===== src/rtl/multiword_add_seq.sv =====
// rtl/multiword_add_seq.sv - W-bit add/subtract serialised over WORDS passes of an external N-bit adder
// Operands are held as WORDS x N chunk arrays so the active chunk is selected by idx directly.
module multiword_add_seq #(
  parameter int N = 32,
  parameter int WORDS = 4,
  localparam int W = N * WORDS
) (
  input  logic         clk,
  input  logic         rst_n,
  input  logic         in_valid,
  output logic         in_ready,
  input  logic [W-1:0] in_a,
  input  logic [W-1:0] in_b,
  input  logic         in_sub,
  output logic         out_valid,
  input  logic         out_ready,
  output logic [W-1:0] out_sum,
  output logic         out_cout,
  output logic         out_ovf,
  output logic         busy,
  output logic [N-1:0] add_a,
  output logic [N-1:0] add_b,
  output logic         add_cin,
  input  logic [N-1:0] add_s,
  input  logic         add_cout
);

  localparam int IW = $clog2(WORDS);
  localparam logic [IW-1:0] LAST = IW'(WORDS - 1);

  typedef enum logic [1:0] {
    IDLE = 2'd0,
    RUN  = 2'd1,
    DONE = 2'd2
  } state_t;

  state_t                  state;
  logic [IW-1:0]           idx;
  logic                    carry_reg;
  logic [WORDS-1:0][N-1:0] a_reg;
  logic [WORDS-1:0][N-1:0] b_reg;
  logic [WORDS-1:0][N-1:0] sum_reg;

  // Subtract is A + ~B + 1: B is inverted at capture and the +1 rides in as the first carry-in.
  always_ff @(posedge clk or negedge rst_n) begin
    if (!rst_n) begin
      state     <= IDLE;
      idx       <= '0;
      carry_reg <= 1'b0;
      a_reg     <= '0;
      b_reg     <= '0;
      sum_reg   <= '0;
      out_cout  <= 1'b0;
      out_ovf   <= 1'b0;
    end else begin
      case (state)
        IDLE: begin
          if (in_valid) begin
            a_reg     <= in_a;
            b_reg     <= in_sub ? ~in_b : in_b;
            carry_reg <= in_sub;
            idx       <= '0;
            state     <= RUN;
          end
        end
        RUN: begin
          sum_reg[idx] <= add_s;
          carry_reg    <= add_cout;
          if (idx == LAST) begin
            out_cout <= add_cout;
            out_ovf  <= (a_reg[WORDS-1][N-1] == b_reg[WORDS-1][N-1]) &&
                        (add_s[N-1] != a_reg[WORDS-1][N-1]);
            idx      <= '0;
            state    <= DONE;
          end else begin
            idx <= idx + IW'(1);
          end
        end
        DONE: begin
          if (out_ready) begin
            state <= IDLE;
          end
        end
        default: state <= IDLE;
      endcase
    end
  end

  assign add_a   = (state == RUN) ? a_reg[idx] : '0;
  assign add_b   = (state == RUN) ? b_reg[idx] : '0;
  assign add_cin = (state == RUN) ? carry_reg : 1'b0;

  assign out_sum   = sum_reg;
  assign in_ready  = (state == IDLE);
  assign out_valid = (state == DONE);
  assign busy      = (state != IDLE);

endmodule


===== config.mk =====
export PLATFORM = asap7
export DESIGN_NAME = multiword_add_seq
export DESIGN_NICKNAME = d
export VERILOG_FILES = /design/src/rtl/multiword_add_seq.sv
export SDC_FILE = /design/constraint.sdc
export NUM_CORES = 1
export LEC_CHECK = 0
export BUFFER_PORTS_ARGS = -buffer_cell BUFx4_ASAP7_75t_R
export CAP_MARGIN = 40
export CORE_MARGIN = 1
export CORE_UTILIZATION = 51
export CORNER = TC
export DETAILED_ROUTE_END_ITERATION = 16
export HOLD_SLACK_MARGIN = 3.0
export PLACE_DENSITY = 0.83
export SLEW_MARGIN = 20
export SYNTH_ARGS = -nofsm -noshare
export SYNTH_HDL_FRONTEND = slang
export SYNTH_SLANG_ARGS = --single-unit

===== constraint.sdc =====
# times in ps, capacitances in fF
create_clock -name clk -period 212 [get_ports clk]
set_input_delay 0 -clock clk [delete_from_list [all_inputs] [get_ports clk]]
set_output_delay 0 -clock clk [all_outputs]
set_load 3 [all_outputs]

===== asap7_excerpts/config.mk =====
# From asap7/config.mk (excerpt)
# A value set with ?= is a default, which the design's own settings replace.
export DONT_USE_CELLS          = *x1p*_ASAP7* *xp*_ASAP7*
export DONT_USE_CELLS          += SDF* ICG*
export IO_PLACER_H             ?= M4
export IO_PLACER_V             ?= M5
export PLACE_DENSITY ?= 0.60
export MIN_ROUTING_LAYER       ?= M2
export MIN_CLK_ROUTING_LAYER   ?= M4
export MAX_ROUTING_LAYER       ?= M7

===== asap7_excerpts/tech.lef =====
# From asap7/lef/asap7_tech_1x_201209.lef (excerpt)
LAYER M2
  TYPE ROUTING ;
  DIRECTION HORIZONTAL ;
  WIDTH 0.018 ;
  PITCH 0.045 0.036 ;
END M2
LAYER M3
  TYPE ROUTING ;
  DIRECTION VERTICAL ;
  PITCH 0.036 ;
  WIDTH 0.018 ;
END M3
LAYER M4
  TYPE ROUTING ;
  DIRECTION HORIZONTAL ;
  PITCH 0.048 ;
  WIDTH 0.024 ;
END M4
LAYER M5
  TYPE ROUTING ;
  DIRECTION VERTICAL ;
  PITCH 0.048 ;
  WIDTH 0.024 ;
END M5
LAYER M6
  TYPE ROUTING ;
  DIRECTION HORIZONTAL ;
  PITCH 0.064 ;
  WIDTH 0.032 ;
END M6
LAYER M7
  TYPE ROUTING ;
  DIRECTION VERTICAL ;
  PITCH 0.064 ;
  WIDTH 0.032 ;
  TYPE ROUTING ;
  DIRECTION VERTICAL ;
END M7
# From asap7/lef/asap7sc7p5t_28_R_1x_220121a.lef (excerpt)
SITE asap7sc7p5t
  CLASS CORE ;
  SIZE 0.054 BY 0.270 ;
END asap7sc7p5t

===== asap7_excerpts/setRC.tcl =====
# From asap7/setRC.tcl (excerpt)
# Resistance in kohm and capacitance in fF, per um of wire. Final timing uses extracted values instead.
set_layer_rc -layer M2 -resistance 4.62311E-02 -capacitance 1.84542E-01
set_layer_rc -layer M3 -resistance 3.63251E-02 -capacitance 1.53955E-01
set_layer_rc -layer M4 -resistance 2.03083E-02 -capacitance 1.89434E-01
set_layer_rc -layer M5 -resistance 1.93005E-02 -capacitance 1.71593E-01
set_layer_rc -layer M6 -resistance 1.18619E-02 -capacitance 1.76146E-01
set_layer_rc -layer M7 -resistance 1.25311E-02 -capacitance 1.47030E-01
set_wire_rc -signal -resistance 3.23151E-02 -capacitance 1.73323E-01
set_wire_rc -clock -resistance 5.13971E-02 -capacitance 1.44549E-01

===== asap7_excerpts/cells.lib =====
/* Excerpt of the cell library that the flow read, with its values unchanged. Cells: for some kinds
   of gate, the type with the most instances after synthesis of run 1. It also covers part of the
   worst setup path after layout of run 1. Delay tables are given for some arcs of that path. The
   other tables are samples, cut to their first index points. All files have the units and
   conditions of the first. Other cells, attributes and tables are omitted. */
/* asap7/lib/NLDM/asap7sc7p5t_AO_RVT_TT_nldm_211120.lib.gz */
library (asap7sc7p5t_AO_RVT_TT_nldm_211120) {
  delay_model : table_lookup;
  capacitive_load_unit (1,ff);
  leakage_power_unit : "1pW";
  time_unit : "1ps";
  voltage_unit : "1V";
  input_threshold_pct_fall : 50;
  input_threshold_pct_rise : 50;
  nom_temperature : 25;
  nom_voltage : 0.7;
  output_threshold_pct_fall : 50;
  output_threshold_pct_rise : 50;
  slew_lower_threshold_pct_fall : 10;
  slew_lower_threshold_pct_rise : 10;
  slew_upper_threshold_pct_fall : 90;
  slew_upper_threshold_pct_rise : 90;
  operating_conditions (PVT_0P7V_25C) {
    process : 1;
    temperature : 25;
    voltage : 0.7;
  }
  cell (AO21x1_ASAP7_75t_R) {
    area : 0.08748;
    leakage_power () {
      value : 121.333;
    }
    pin (Y) {
      direction : output;
      function : "(A1 * A2) + (B)";
    }
    pin (A1) {
      direction : input;
      capacitance : 0.556025;
    }
    pin (A2) {
      direction : input;
      capacitance : 0.57002;
    }
    pin (B) {
      direction : input;
      capacitance : 0.570737;
    }
  }
}
/* asap7/lib/NLDM/asap7sc7p5t_INVBUF_RVT_TT_nldm_220122.lib.gz */
library (asap7sc7p5t_INVBUF_RVT_TT_nldm_211120) {
  lu_table_template (delay_template_7x7_x1) {
    variable_1 : input_net_transition;
    variable_2 : total_output_net_capacitance;
  }
  cell (BUFx12f_ASAP7_75t_R) {
    area : 0.26244;
    pin (Y) {
      direction : output;
      function : "A";
      timing () {
        related_pin : "A";
        timing_sense : positive_unate;
        timing_type : combinational;
        cell_rise (delay_template_7x7_x1) {
          index_1 ("5, 10, 20, 40, 80, 160, 320");
          index_2 ("5.76, 11.52, 23.04, 46.08, 92.16, 184.32, 368.64");
          values ( \
            "15.1862, 17.7752, 22.2719, 30.6077, 46.8387, 79.0733, 143.455", \
            "16.961, 19.547, 24.0485, 32.4115, 48.6556, 80.9249, 145.258", \
            "20.194, 22.7676, 27.2723, 35.6106, 51.8465, 84.1, 148.491", \
            "25.062, 27.7024, 32.2982, 40.6709, 56.8764, 89.1262, 153.534", \
            "31.7529, 34.5034, 39.1339, 47.5545, 63.868, 96.2138, 160.479", \
            "40.5799, 43.5814, 48.4611, 56.9025, 73.1442, 105.411, 169.9", \
            "51.7309, 55.1891, 60.4784, 69.1332, 85.4139, 117.54, 181.874" \
          );
        }
      }
    }
    pin (A) {
      direction : input;
      capacitance : 2.34288;
    }
  }
  cell (INVx1_ASAP7_75t_R) {
    area : 0.04374;
    leakage_power () {
      value : 51.1588;
    }
    pin (Y) {
      direction : output;
      function : "!A";
    }
    pin (A) {
      direction : input;
      capacitance : 0.619928;
    }
  }
}
/* asap7/lib/NLDM/asap7sc7p5t_OA_RVT_TT_nldm_211120.lib.gz */
library (asap7sc7p5t_OA_RVT_TT_nldm_211120) {
  lu_table_template (delay_template_7x7_x1) {
    variable_1 : input_net_transition;
    variable_2 : total_output_net_capacitance;
  }
  cell (OA21x2_ASAP7_75t_R) {
    area : 0.10206;
    leakage_power () {
      value : 177.822;
    }
    pin (Y) {
      direction : output;
      function : "(A1 * B) + (A2 * B)";
      timing () {
        related_pin : "A1";
        timing_sense : positive_unate;
        timing_type : combinational;
        cell_fall (delay_template_7x7_x1) {
          index_1 ("5, 10, 20, 40, 80, 160, 320");
          index_2 ("1.44, 2.88, 5.76, 11.52, 23.04, 46.08, 92.16");
          values ( \
            "23.8591, 27.3456, 33.0815, 43.1277, 62.1637, 99.7438, 174.61", \
            "25.1168, 28.5936, 34.3381, 44.4101, 63.4601, 101.034, 175.903", \
            "27.6404, 31.1131, 36.8611, 46.9376, 66.0017, 103.549, 178.44", \
            "32.2388, 35.7356, 41.5246, 51.5884, 70.4543, 108.009, 182.874", \
            "39.1001, 42.8197, 48.804, 59.0562, 78.017, 115.582, 190.418", \
            "49.133, 53.105, 59.41, 69.9982, 89.3092, 126.96, 201.885", \
            "63.2581, 67.6833, 74.4906, 85.5832, 104.962, 142.539, 217.486" \
          );
        }
      }
    }
    pin (A1) {
      direction : input;
      capacitance : 0.554684;
    }
    pin (A2) {
      direction : input;
      capacitance : 0.584891;
    }
    pin (B) {
      direction : input;
      capacitance : 0.572654;
    }
  }
}
/* asap7/lib/NLDM/asap7sc7p5t_SEQ_RVT_TT_nldm_220123.lib */
library (asap7sc7p5t_SEQ_RVT_TT_nldm_220123) {
  power_lut_template (passive_power_template_7x1) {
    variable_1 : input_transition_time;
  }
  cell (DFFASRHQNx1_ASAP7_75t_R) {
    area : 0.37908;
    leakage_power () {
      value : 288.555;
    }
    pin (QN) {
      direction : output;
      function : "IQN";
    }
    pin (CLK) {
      direction : input;
      capacitance : 0.462899;
      internal_power () {
        when : "(!D * !RESETN * !SETN * !QN)";
        rise_power (passive_power_template_7x1) {
          index_1 ("5, 10");
          values ( \
            "0.267014, 0.264108" \
          );
        }
      }
    }
    pin (D) {
      direction : input;
      capacitance : 0.561679;
    }
    pin (RESETN) {
      direction : input;
      capacitance : 0.73979;
    }
    pin (SETN) {
      direction : input;
      capacitance : 1.07945;
    }
    ff (IQN,IQNN) {
      clear : "!SETN";
      clocked_on : "CLK";
      next_state : "!D";
      preset : "!RESETN";
    }
  }
}
/* asap7/lib/NLDM/asap7sc7p5t_SIMPLE_RVT_TT_nldm_211120.lib.gz */
library (asap7sc7p5t_SIMPLE_RVT_TT_nldm_211120) {
  lu_table_template (delay_template_7x7_x1) {
    variable_1 : input_net_transition;
    variable_2 : total_output_net_capacitance;
  }
  cell (NAND2x1_ASAP7_75t_R) {
    area : 0.08748;
    leakage_power () {
      value : 91.2355;
    }
    pin (Y) {
      direction : output;
      function : "(!A) + (!B)";
      timing () {
        related_pin : "A";
        timing_sense : negative_unate;
        timing_type : combinational;
        cell_fall (delay_template_7x7_x1) {
          index_1 ("5, 10, 20, 40, 80, 160, 320");
          index_2 ("0.72, 1.44, 2.88, 5.76, 11.52, 23.04, 46.08");
          values ( \
            "7.47976, 9.5856, 13.7298, 21.9732, 38.4309, 71.3278, 137.124", \
            "8.81233, 10.9406, 15.108, 23.3538, 39.8414, 72.7334, 138.525", \
            "10.6367, 13.1409, 17.5877, 25.8649, 42.3261, 75.2554, 141.041", \
            "13.2224, 16.3091, 21.5071, 30.6774, 47.2905, 80.2345, 145.816", \
            "16.2852, 20.5129, 27.1652, 38.1793, 56.6533, 89.7456, 155.222", \
            "19.0939, 25.0875, 34.4201, 48.9438, 71.4605, 108.493, 174.931", \
            "19.7212, 28.5903, 42.0332, 62.3251, 92.2146, 137.981, 212.166" \
          );
        }
      }
    }
    pin (A) {
      direction : input;
      capacitance : 0.990183;
    }
    pin (B) {
      direction : input;
      capacitance : 0.990331;
    }
  }
}

-- Cells and area after synthesis of run 1, for the excerpt's cell types
- instances and area (library cell ; count ; area (um2)):
    DFFASRHQNx1 ; 391 ; 148.220
    NAND2x1 ; 293 ; 25.632
    INVx1 ; 261 ; 11.416
    OA21x2 ; 225 ; 22.964
    AO21x1 ; 172 ; 15.047
    BUFx12f ; 19 ; 4.986
    other types (22) ; 691 ; 74.504
    all cells ; 2052 ; 302.768

-- Cell delays on the worst setup path of the routed design of run 1
With extracted wires. A load is pins plus wire; the timer also models wire resistance, so a delay can differ from the table's value at that load.
- kind: flip-flop to output port
- launch clock arrival: 93.3 ps
- arcs (library cell ; timing arc ; edges ; wire delay to the input (ps) ; input slew (ps) ; fanout ; load (fF) ; cell delay (ps) ; arrival at the output (ps)):
    DFFASRHQNx1 ; CLK->QN ; rise->rise ; 0.0 ; 17.6 ; 2 ; 2.18 ; 65.1 ; 158.4
    BUFx3 ; A->Y ; rise->rise ; 0.1 ; 33.5 ; 2 ; 3.36 ; 26.8 ; 185.4
    BUFx6f ; A->Y ; rise->rise ; 0.7 ; 15.3 ; 4 ; 8.64 ; 22.3 ; 208.3
    BUFx12f ; A->Y ; rise->rise ; 0.8 ; 17.9 ; 4 ; 8.50 ; 20.3 ; 229.5
    BUFx10 ; A->Y ; rise->rise ; 0.7 ; 12.5 ; 5 ; 6.94 ; 22.2 ; 252.4
    NAND2x1 ; A->Y ; rise->fall ; 2.7 ; 15.8 ; 1 ; 1.30 ; 11.7 ; 266.8
    OA211x2 ; B->Y ; fall->fall ; 0.2 ; 21.1 ; 1 ; 1.73 ; 41.3 ; 308.3
    OA21x2 ; A1->Y ; fall->fall ; 0.3 ; 16.6 ; 1 ; 2.16 ; 28.3 ; 336.9
    BUFx6f ; A->Y ; fall->fall ; 0.5 ; 14.2 ; 1 ; 4.21 ; 19.9 ; 357.3
- arrival: 358.2 ps
- required time: 212.0 ps
- slack: -146.2 ps

==> results.txt, run 1 <==
- Residual antenna-violating net count after detailed routing: 0
- Port buffering added a little under 500 buffers.
- 1st-pass router iterations: 4
- Clock Tree Buf Depth: 3
- HPWL Detailed: 6.00 mm
- TritonCTS built the clock tree.
* Timing-limited maximum frequency: 2.79 GHz
* Via total after detailed routing: approximately 34,000
- IR analysis of the VDD net gives a maximum drop of 12.7 mV.
- Switching part of the total power: 40.3%
- Critical path capture point type: primary output
- A synthesized cell averages 0.148 sq um.
* Height of the die: 26.4 microns
- Syn Inst Count: 2,052
- The clock network is responsible for 10.2% of the overall power.
* M3 routed WL: 6.90 mm
- Post-route fraction of the period consumed by the critical path: 169%
* Final routed wirelength across all metal layers: 14.1 mm
- Worst-Margin Slew: 192 ps
- Post-Route Utilization: 86.7%
- Fraction of final layout cells with drive strength greater than 1: a little under 70%
- The number of hold violations in the final report was 0.
- After the last flow step, the layout net total stands at about 4,500.
- Clock latency on the worst-skew pair, taken at its later pin, is 96 ps.
* Via count of the first global-routing pass: 25,562
- Summing every instance area after synthesis gives around 300 sq um.
- Number of max-slew violations in the final report: 0
- Relative max-transition margin: ~40%
- Global routing finished with a remaining overflow of 0.
- The tree built by TritonCTS fans out to 391 sinks.
- Final hold analysis gives a worst-case slack of 0.281 ps.
* Worst path arrival time: 358 ps
- Sorting the synthesized cells by how often they occur yields 391 x DFFASRHQNx1_ASAP7_75t_R, 293 x NAND2x1_ASAP7_75t_R, 261 x INVx1_ASAP7_75t_R, 225 x OA21x2_ASAP7_75t_R, 172 x AO21x1_ASAP7_75t_R.
- Top cell type by total area after synthesis: DFFASRHQNx1_ASAP7_75t_R
- Setup violations remaining at the end of the flow were counted as 492.
* Type of the worst setup path: register to primary output
- Sequential-to-total area share from yosys stat: 49.0%
* Net switching power figure: ~6.7 mW
* Logic gate share of total power: 60.7%
* Leading cell type by number of instances after synthesis: DFFASRHQNx1_ASAP7_75t_R
* Length of routed M4 wiring: 2.52 mm
- In this run the power density over the cells is between 30,000 and 40,000 mW/mm^2.
- Critical path fanouts, max: 5
- Remaining routing DRC violations: 0
- In this run the core area contains 89 standard-cell rows.
- After synthesis, the share of flip-flops with an asynchronous set or reset is 100%.
- Number of distinct standard cells referenced by the synthesized netlist: 28
- Yosys attributes the largest share of cell area to DFFASRHQNx1_ASAP7_75t_R 49%, NAND2x1_ASAP7_75t_R 8.5%, OA21x2_ASAP7_75t_R 7.6%, AO21x1_ASAP7_75t_R 5.0%, OA211x2_ASAP7_75t_R 5.0%.
- STA classifies the critical path startpoint as a register.
- Total Power Consumption: 16.6 mW
* Violated checks: setup timing
* Class of the tightest hold or removal check: input pin to register
- The die covers roughly 700 sq um.
* Number of synthesized register bits: 391
- After layout, the worst setup slack is -146 ps.
- The first routing iteration left 1,104 violations.
- Level count of the clock H-tree: 1
- RSZ-0062 raised after global routing: true
* Count of placed standard cells in the final layout, fillers left out: 4,352
- Number of antenna cells inserted: 0
- Synth-to-layout area growth: 67.2%
- After detailed routing, the average wire length per cell comes to ~3.2 microns.
- Effective utilization at floorplan: 51.9%
- The synthesized design devotes to its leading area cell type 49.0% of total area.
- For this run, the number of Yosys warnings is 1.
- Clock transition at the registers of the reported paths: 25 ps
* Wire length of the first global-routing pass: about 15 mm
* Internal cell power: slightly below 10 mW
- Once placement completed, the tool counted placed cells totaling 3,112.
- Overall track demand over capacity in global routing: approximately 17%
- At the end of routability-driven placement, the weighted congestion stood at 0.599.
- The die is 26.4 microns wide.
- MaxCap Viol Count: 0
- Required time reported for the critical path endpoint: 212 ps
- Fill cell instance count of the final layout: 1,249
* Wire length the detailed router placed on M2: 3.24 mm
- Root buf cell: BUFx8_ASAP7_75t_R
- Final clock skew: 10.2 ps
- Leakage power: 424 nW
* Reg power frac: 29.1%
- The most used flip-flop cell after synthesis is DFFASRHQNx1_ASAP7_75t_R.
- Outcome: finished with violations
- The worst path in the final design needs a cycle of 358 ps, including I/O delays and setup.
* Maximum number of pins on one net before global-route repair: 62
- Clock buffers created by TritonCTS: 22
- Number of top-level design ports: ~490
- Via/cell ratio: 7.72
* Standard cell core area: 584 sq um
-- worst paths after layout --
path | start | endpoint | slack, ps | depth (start not counted)
min reg2reg | out_ovf$_DFFE_PN0P_ | out_ovf$_DFFE_PN0P_ | 58 | 1
max | idx[0]$_DFFE_PN0P_ | add_b[20] | -146 | 8
max reg2reg | idx[0]$_DFFE_PN0P_ | out_sum[60]$_DFFE_PN0P_ | -122 | 9
min | in_b[36] | b_reg[36]$_DFFE_PN0P_ | 0.3 | 7
max in group asynchronous | rst_n | a_reg[103]$_DFFE_PN0P_ | 65 | 8
min in group asynchronous | rst_n | out_sum[70]$_DFFE_PN0P_ | 15 | 7
-- critical path, stage by stage, from the launching register on --
cell,delay (ps)
DFFASRHQNx1_ASAP7_75t_R,65
BUFx3_ASAP7_75t_R,27
BUFx6f_ASAP7_75t_R,22
BUFx12f_ASAP7_75t_R,20
BUFx10_ASAP7_75t_R,22
NAND2x1_ASAP7_75t_R,12
OA211x2_ASAP7_75t_R,41
OA21x2_ASAP7_75t_R,28
BUFx6f_ASAP7_75t_R,20
-- cells by family after synthesis --
kind of cell / after synthesis / share of synthesized area, %
xor+xnor: 128 / 6.78
other cells: 1 / 0.0144
compound gates: 587 / 19.6
simple gates: 532 / 15.4
buf+inv: 413 / 9.19
flops: 391 / 49.0
-- power groups by stage --
stage / Combinational, mW / Clock (mW) / Sequential, mW
floorplan: 6.11 / 0 / 4.54
global placement: 7.93 / 0 / 4.61
detailed placement: 8.03 / 0 / 4.64
CTS: 8.38 / 1.63 / 4.59
global route: 10.2 / 1.72 / 4.83
finish: 10.1 / 1.69 / 4.82
-- stage by stage --
stage | cell area (sq um) | TNS [ps] | worst slack [ps]
after CTS | 454 | -23064 | -129
after detailed placement | 397 | -9447 | -38.6
after floorplan | 342 | -4303 | -21.5
after global routing | 506 | -33793 | -152
after global placement | 397 | -8677 | -34.0
final | 506 | -31097 | -146
-- what timing repair did --
item / in CTS / in global routing
hold buffers: 632 / 522
cloned: 0 / 26
endpoints found under the setup margin: 501 / 535
pin swaps: 5 / 78
setup buffers: 4 / 19
hold endpoints to repair: 782 / 221
-- metal layers --
| metal | up-vias | track usage, % | part of all wire [%] |
|---|---|---|---|
| M5 | 74 | 5.13 | 9.6 |
| M3 | 5090 | 36.3 | 49 |
| M4 | 1182 | 5.39 | 18 |
| M1 | 10307 | - | - |
| M2 | 16931 | 34.9 | 23 |
| M6 | 18 | 0 | 0.44 |
| M7 | - | 0 | 0.30 |
-- area by class of cell --
cell class                      count  area, sq um  area share (%)
Clock buffer                       33         8.50            1.68
Clock inverter                      6        0.802           0.158
Inverter                          263         11.6            2.29
Multi-Input combinational cell   1247          148            29.1
Sequential cell                   391          148            29.3
Tap cell                          178         5.19            1.03
Tie cell                          391         17.1            3.38
Timing Repair Buffer             1843          167            33.1
-- placed cells by master (no fill, tap or decap), types with 5 or more instances in the layout --
master and n:
BUFx6f_ASAP7_75t_R 136, BUFx24_ASAP7_75t_R 6, NAND2x2_ASAP7_75t_R 170, OA21x2_ASAP7_75t_R 225, BUFx10_ASAP7_75t_R 15, XOR2x2_ASAP7_75t_R 64
BUFx3_ASAP7_75t_R 66, NAND2x1_ASAP7_75t_R 124, BUFx16f_ASAP7_75t_R 27, AND2x4_ASAP7_75t_R 72, NOR2x2_ASAP7_75t_R 115, TIEHIx1_ASAP7_75t_R 391
BUFx12f_ASAP7_75t_R 19, BUFx2_ASAP7_75t_R 1156, NOR2x1_ASAP7_75t_R 15, XNOR2x2_ASAP7_75t_R 64, BUFx4f_ASAP7_75t_R 5, INVx1_ASAP7_75t_R 259
AND2x2_ASAP7_75t_R 28, BUFx8_ASAP7_75t_R 8, AO21x2_ASAP7_75t_R 55, OA211x2_ASAP7_75t_R 129, DFFASRHQNx1_ASAP7_75t_R 391, AO21x1_ASAP7_75t_R 172
BUFx4_ASAP7_75t_R 438
No activity file was read; power rests on OpenSTA's default activity.
==> inputs of run 2 (changes only) <==
Settings changed: CORE_UTILIZATION 51 to 45, GPL_ROUTABILITY_DRIVEN set to 0, PLACE_DENSITY 0.83 to 0.75.
==> run 2 against run 1 <==
The run still ends with setup timing unresolved; largest cell class unchanged; via count decreased by 5.6%; clock skew increased by 0.067 ps; die area increased by 12%; final area increased by 2.8%; global-route usage decreased by 2.6 points; core utilization decreased by 8.3 points; cell count increased by 2.4%; power increased by 1.2%; flip-flop and latch count unchanged; count of clock-buffer cells in the layout increased by 2; routed wire length decreased by 9.0%.
==> results.txt, run 2 (synthesis results as in run 1) <==
- The run finished, with violations left.
- Violated checks: setup timing
* Relative max-transition margin: 31.6% (-8.4 points)
* Final nets: 4,495 (+0.94%)
- Setup slack of the critical path after layout: -136 ps (+10.0 ps)
- Critical path fanouts, max: 28 (+23)
* Wire length of the first global-routing pass: 14.2 mm (-4.3%)
- Standard-cell row count: 95 (+6.7%)
- The tree is rooted in a BUFx8_ASAP7_75t_R.
- The top achievable clock speed was 2.87 GHz (+2.9%).
- Clock buffers created by TritonCTS: 22 (unchanged)
* Power per standard cell area: 32,200 mW/mm^2 (-1.5%)
- Clock power frac: 10.3% (about the same)
* Fraction of final layout cells with drive strength greater than 1: 67.3% (about the same)
* Count of placed standard cells in the final layout, fillers left out: 4,455 (+2.4%)
- The global-route total usage across every layer is 14.1% (-2.6 points).
- Synth-to-layout area growth: 71.8%
- Critical path capture point type: primary output
* Final clock skew: 10.3 ps (+0.0665 ps)
- Min-Delay Startpoint: in_b[35]
- The routed wire length came to 12.9 mm (-9.0%).
- Remaining global-route overflow: 0 (unchanged)
* Clock transition at the registers of the reported paths: 21 ps (-4 ps)
- The die span in y is 27.9 microns (+6.0%).
- Number of top-level design ports: 492 (unchanged)
* Net switching power figure: 6.47 mW (-3.1%)
- The cell count after placement came to 3,136 (+0.77%).
* Time the final worst path needs with I/O delays and setup: 348 ps (-10.0 ps)
- The average wire per cell in the routed design is 2.89 microns (-11%).
- The clock latency on the worst-skew pair was 95 ps (about the same).
- Total Power Consumption: 16.8 mW (+1.2%)
* Starting DRT DRC Count: 858 (-22%)
* Number of antenna cells inserted: 0 (unchanged)
- The largest vdd supply drop was 14.3 mV (+13%).
- The via density per instance was 7.12 (-7.7%).
- Number of endpoints failing setup at the final stage: 482 (-2.0%)
- The number of violations of the max-capacitance limit came to 0 (unchanged).
- Setup repair after global routing could not meet its margin everywhere.
- TritonCTS built the clock tree.
* Most common cell after layout, fill and taps aside: BUFx2_ASAP7_75t_R
* Worst reg2reg path startpoint: idx[0]$_DFFE_PN0P_
- Worst path arrival time: 348 ps (-10 ps)
* Critical-path top delay cell: DFFASRHQNx1_ASAP7_75t_R
- Post-route fraction of the period consumed by the critical path: 164% (-4.7 points)
* Switching part of the total power: 38.6% (-1.7 points)
* Nature of the critical path startpoint: register
* Class of the tightest hold or removal check: input pin to register
* Remaining routing DRC violations: 0 (unchanged)
- Full die area: 781 sq um (+12%)
* Level count of the clock H-tree: 1 (unchanged)
- The via count came to 31,736 (-5.6%).
* Internal cell power: 10.3 mW (+4.1%)
* Sum of negative setup slack: -29,223 ps (+1874 ps)
- Top library cells by usage in the layout, fill and taps aside: 1,161 x BUFx2_ASAP7_75t_R, 432 x BUFx4_ASAP7_75t_R, 391 x DFFASRHQNx1_ASAP7_75t_R, 391 x TIEHIx1_ASAP7_75t_R, 259 x INVx1_ASAP7_75t_R
- The biggest cell delay along the critical path is 65 ps (about the same).
- The number of hold violations in the final report was 0 (unchanged).
- Worst-Margin Slew: 219 ps (+27.0 ps)
- The number of clock sinks was 391 (unchanged).
* Number of max-slew violations in the final report: 0 (unchanged)
- The most critical setup path has its startpoint at state[0]$_DFFE_PN0P_.
- Cell breakdown of the critical path: BUFx3, INVx5, AND2x2, BUFx10, OA21x2, BUFx6f
* Via count of the first global-routing pass: 24,905 (-2.6%)
* Reg power frac: 28.1% (-1.0 points)
* Leakage power: 453 nW (+6.9%)
- Pre-CTS WS: -51.0 ps (-12.4 ps)
* Width of the die: 27.9 microns (+6.0%)
- The number of port buffers was 491 (unchanged).
- Maximum number of pins on one net before global-route repair: 56 (-9.7%)
- Type of the worst setup path: register to primary output
* Clock Tree Buf Depth: 3 (unchanged)
- The floorplan core area was 663 sq um (+14%).
* Effective utilization at floorplan: 45.6% (-6.2 points)
- The residual antenna-violating net count after detailed routing is 0 (unchanged).
- Fill cell instance count of the final layout: 1,854 (+48%)
- The combinational power share was 61.5% (+0.8 points).
* Required time reported for the critical path endpoint: 212 ps (about the same)
- HPWL Detailed: 5.86 mm (-2.4%)
- 1st-pass router iterations: 4 (unchanged)
[run 2: routing by layer]
metal / vias to the layer above / part of all wire [%] / track usage, % / routed length, microns
M1: 10392 / - / - / -
M4: 727 / 15 / 4.42 / 1980
M3: 3977 / 52 / 30.4 / 6660
M6: 6 / 0.0078 / 0 / 1
M7: - / 0.11 / 0 / 14
M2: 16626 / 26 / 30.5 / 3300
M5: 8 / 7.0 / 3.57 / 895
[run 2: worst paths after layout]
path / to / slack, ps / depth (start not counted)
hold / removal: b_reg[35]$_DFFE_PN0P_ / 2 / 7
min in group asynchronous: b_reg[5]$_DFFE_PN0P_ / 26 / 7
setup / recovery: add_a[15] / -136 / 6
hold reg to reg: carry_reg$_DFFE_PN0P_ / 59 / 1
setup reg to reg: out_sum[50]$_DFFE_PN0P_ / -86 / 8
max in group asynchronous: out_sum[17]$_DFFE_PN0P_ / 94 / 7
[run 2: worst max-delay path, delay by kind of cell (launching register included)]
kind / cells / cell delay [ps]
simple gates: 1 / 33
buf+inv: 4 / 91
flops: 1 / 65
compound gates: 1 / 39
[run 2: timing repair]
item / CTS / global route
pin swaps: 58 / 122
hold endpoints to repair: 782 / 212
setup buffers: 21 / 30
cloned: 41 / 31
hold buffers: 648 / 513
setup endpoints to repair: 510 / 540
[run 2: power by group through the flow]
stage               registers, mW  clock network, mW  logic (mW)
floorplan                    4.54                  0        6.11
global placement             4.61                  0        7.77
detailed placement           4.64                  0        7.84
CTS                          4.60               1.70        9.05
global route                 4.74               1.77        10.5
finish                       4.72               1.73        10.3
[run 2: through the flow]
stage	util (%)	hold WS, ps	cell area (sq um)
5_1_grt	78.4	0.682	520
3_5_place_dp	59.4	5.17	394
6_report	78.4	1.64	520
3_3_place_gp	59.4	4.96	394
4_1_cts	70.5	-44.9	468
2_1_floorplan	-	-21.2	342
[run 2: cell type report]
| class | instances | area, sq um | area share [%] |
|---|---|---|---|
| Multi-Input combinational cell | 1247 | 147 | 28.2 |
| Clock buffer | 35 | 9.17 | 1.76 |
| Clock inverter | 5 | 0.437 | 0.0841 |
| Timing Repair Buffer | 1885 | 180 | 34.6 |
| Inverter | 263 | 11.6 | 2.24 |
| Tap cell | 238 | 6.94 | 1.33 |
| Sequential cell | 391 | 148 | 28.5 |
| Tie cell | 391 | 17.1 | 3.29 |
==> inputs of run 3 (changes only) <==
Settings changed: PLACE_DENSITY 0.75 to 0.73.
Clock period 212 ps to 325 ps, I/O delays scaled along.
==> run 3 against run 2 <==
The run still ends with setup timing unresolved; power is 40% lower; worst hold slack worse by 1.3 ps; register-to-register slack better by 66 ps; count of clock-buffer cells in the layout is 1 higher.
==> results.txt, run 3 (synthesis results as in run 1) <==
- The post-placement cell area was 369 sq um (-6.3%).
- Fraction of final layout cells with drive strength greater than 1: 61.0% (-6.4 points)
- Static timing analysis puts the maximum clock frequency at 2.89 GHz.
* Nature of the critical path startpoint: register
* Remaining routing DRC violations: 0 (unchanged)
* Via count of the first global-routing pass: 23,674 (-4.9%)
- 1st-pass router iterations: 4 (unchanged)
- The total power per unit cell area is 20,900 mW/mm^2 (-35%).
- Count of clock tree sinks: 391 (unchanged)
- Number of max-slew violations in the final report: 0 (unchanged)
- The clock slew at the register clock pins of the worst setup and hold paths came to 21 ps (about the same).
* Standard-cell row count: 95 (unchanged)
* Relative max-transition margin: 24.6% (-7.0 points)
- The M3 usage was 26.4% (-4.0 points).
* Fin area: 480 sq um (-7.7%)
- M2 GRT Util: 29.0% (-1.5 points)
* Number of top-level design ports: 492 (unchanged)
* Clock buffers created by TritonCTS: 23 (+4.5%)
* Critical path capture point type: register
- Violated checks: setup timing
- Hold_ws: 0.353 ps (-1.29 ps)
* Level count of the clock H-tree: 1 (unchanged)
* Setup slack of the critical path after layout: -20.5 ps (+116 ps)
- Setup repair after global routing could not meet its margin everywhere.
- Number of antenna cells inserted: 0 (unchanged)
- Height of the die: 27.9 microns (unchanged)
* Via total after detailed routing: 29,393 (-7.4%)
- The routed wire length came to 10.5 mm (-18%).
* Clock tree from TritonCTS: built
* Number of endpoints failing setup at the final stage: 76 (-84%)
* Most common cell after layout, fill and taps aside: BUFx2_ASAP7_75t_R
- Leakage power: 385 nW (-15%)
- The residual antenna-violating net count after detailed routing came to 0 (unchanged).
- The count of routing violations after the opening detailed-route iteration is 761 (-11%).
- Routed wire length per instance: 2.40 microns (-17%)
- Dividing the final minimum period by the clock period gives 106%.
* Critical path fanouts, max: 82 (+190%)
- The number of buffers on the longest clock path was 3 (unchanged).
* Time the final worst path needs with I/O delays and setup: 345 ps
- The global-route track usage on M4 is 3.80% (-0.62 points).
- Clock tree synthesis selected as its root buffer the cell BUFx8_ASAP7_75t_R.
- Final clock skew: 9.66 ps (-0.618 ps)
- The largest vdd supply drop was 8.60 mV (-40%).
* Via/cell ratio: 6.70 (-5.9%)
- After global routing, the most crowded layer is M2.
- The wire length of the first global-routing pass came to 13.0 mm (-8.3%).
- Overall track demand over capacity in global routing: 12.8% (-1.4 points)
* Class of the tightest hold or removal check: input pin to register
- The die boundary width is 27.9 microns (unchanged).
- Clock latency at the later pin of the worst-skew pair: 95 ps (about the same)
- Full die area: 781 sq um (unchanged)
- Remaining global-route overflow: 0 (unchanged)
- The starting density of the core is 45.6% (unchanged).
- Top library cells by usage in the layout, fill and taps aside: 1,232 x BUFx2_ASAP7_75t_R, 432 x BUFx4_ASAP7_75t_R, 391 x DFFASRHQNx1_ASAP7_75t_R, 391 x TIEHIx1_ASAP7_75t_R, 263 x NAND2x1_ASAP7_75t_R
* Final number of hold-violating endpoints: 0 (unchanged)
- The maximum number of pins on one net before global-route repair was 102 (+82%).
- Synth-to-layout area growth: 58.6%
* MaxCap Viol Count: 0 (unchanged)
- The transition time at the pin with the least slew margin is 241 ps (+22.3 ps).
- The number of port buffers is 491 (unchanged).
- The flow ran to the end, but the final reports show violations.
* Type of the worst setup path: register to register
- Required time reported for the critical path endpoint: 396 ps (+184 ps)
- The arrival time of data at the critical path endpoint was 417 ps (+68 ps).
- Final nets: 4,426 (-1.5%)
- Standard cell core area: 663 sq um (unchanged)
* HPWL Detailed: 5.47 mm (-6.6%)
==> run 3: cell types whose count changed in the layout (fill, tap and decap cells not counted), sizes merged <==
cell / change
BUF: -69
==> run 3: worst paths after layout <==
path	from	endpoint	slack (ps)	cells after the start
max in group asynchronous	rst_n	b_reg[84]$_DFFE_PN0P_	153	7
setup reg to reg	state[1]$_DFFE_PN0P_	b_reg[112]$_DFFE_PN0P_	-20	5
min in group asynchronous	rst_n	b_reg[61]$_DFFE_PN0P_	10	6
hold reg to reg	out_ovf$_DFFE_PN0P_	out_ovf$_DFFE_PN0P_	59	1
hold / removal	in_a[17]	a_reg[17]$_DFFE_PN0P_	0.4	6
setup / recovery	state[1]$_DFFE_PN0P_	b_reg[112]$_DFFE_PN0P_	-20	5
==> run 3: stage by stage <==
stage	total power [mW]	worst slack, ps	utilization [%]	cells	setup TNS, ps
floorplan	6.41	89.8	-	2442	0
global placement	7.49	46.3	55.6	3085	0
CTS	9.47	-13.2	65.4	3783	-400
detailed placement	7.54	43.9	55.6	3085	0
global route	10.3	-24.6	72.4	4386	-1218
finish	10.0	-20.5	72.4	4386	-825
==> run 3: timing repair <==
item                                   4_1_cts  5_1_grt
endpoints found under the hold margin      782      200
cloned                                      16        4
setup buffers                               11        6
pin swaps                                   73       33
hold buffers                               631      595
setup endpoints to repair                   64       90
==> run 3: metal layers <==
metal | up-vias | routed length (microns)
M1 | 10254 | -
M2 | 15580 | 3020
M3 | 3004 | 5400
M4 | 547 | 1450
M5 | 6 | 641
M6 | 2 | 2
M7 | - | 4
==> run 3: critical path, stage by stage (launching register included) <==
cell                     delay [ps]
DFFASRHQNx1_ASAP7_75t_R          87
AND3x4_ASAP7_75t_R               45
BUFx24_ASAP7_75t_R               31
NAND2x1_ASAP7_75t_R              50
BUFx2_ASAP7_75t_R                28
OA21x2_ASAP7_75t_R               21
==> run 3: power by group <==
| group | internal [mW] | switching, mW | total, mW | leakage, nW |
|---|---|---|---|---|
| Combinational | 3.30 | 2.73 | 6.03 | 302 |
| Clock | 0.551 | 0.519 | 1.07 | 13.6 |
| Sequential | 2.45 | 0.481 | 2.93 | 69.5 |
| Total | 6.30 | 3.73 | 10.0 | 385 |
==> run 3: cell type report <==
class	count	area, sq um
sequential	391	148
clock inverter	5	0.467
fill	2449	183
clock buffer	36	8.59
multi-input combinational	1247	129
tap	238	6.94
inverter	263	11.6
tie	391	17.1
timing repair buffer	1815	159
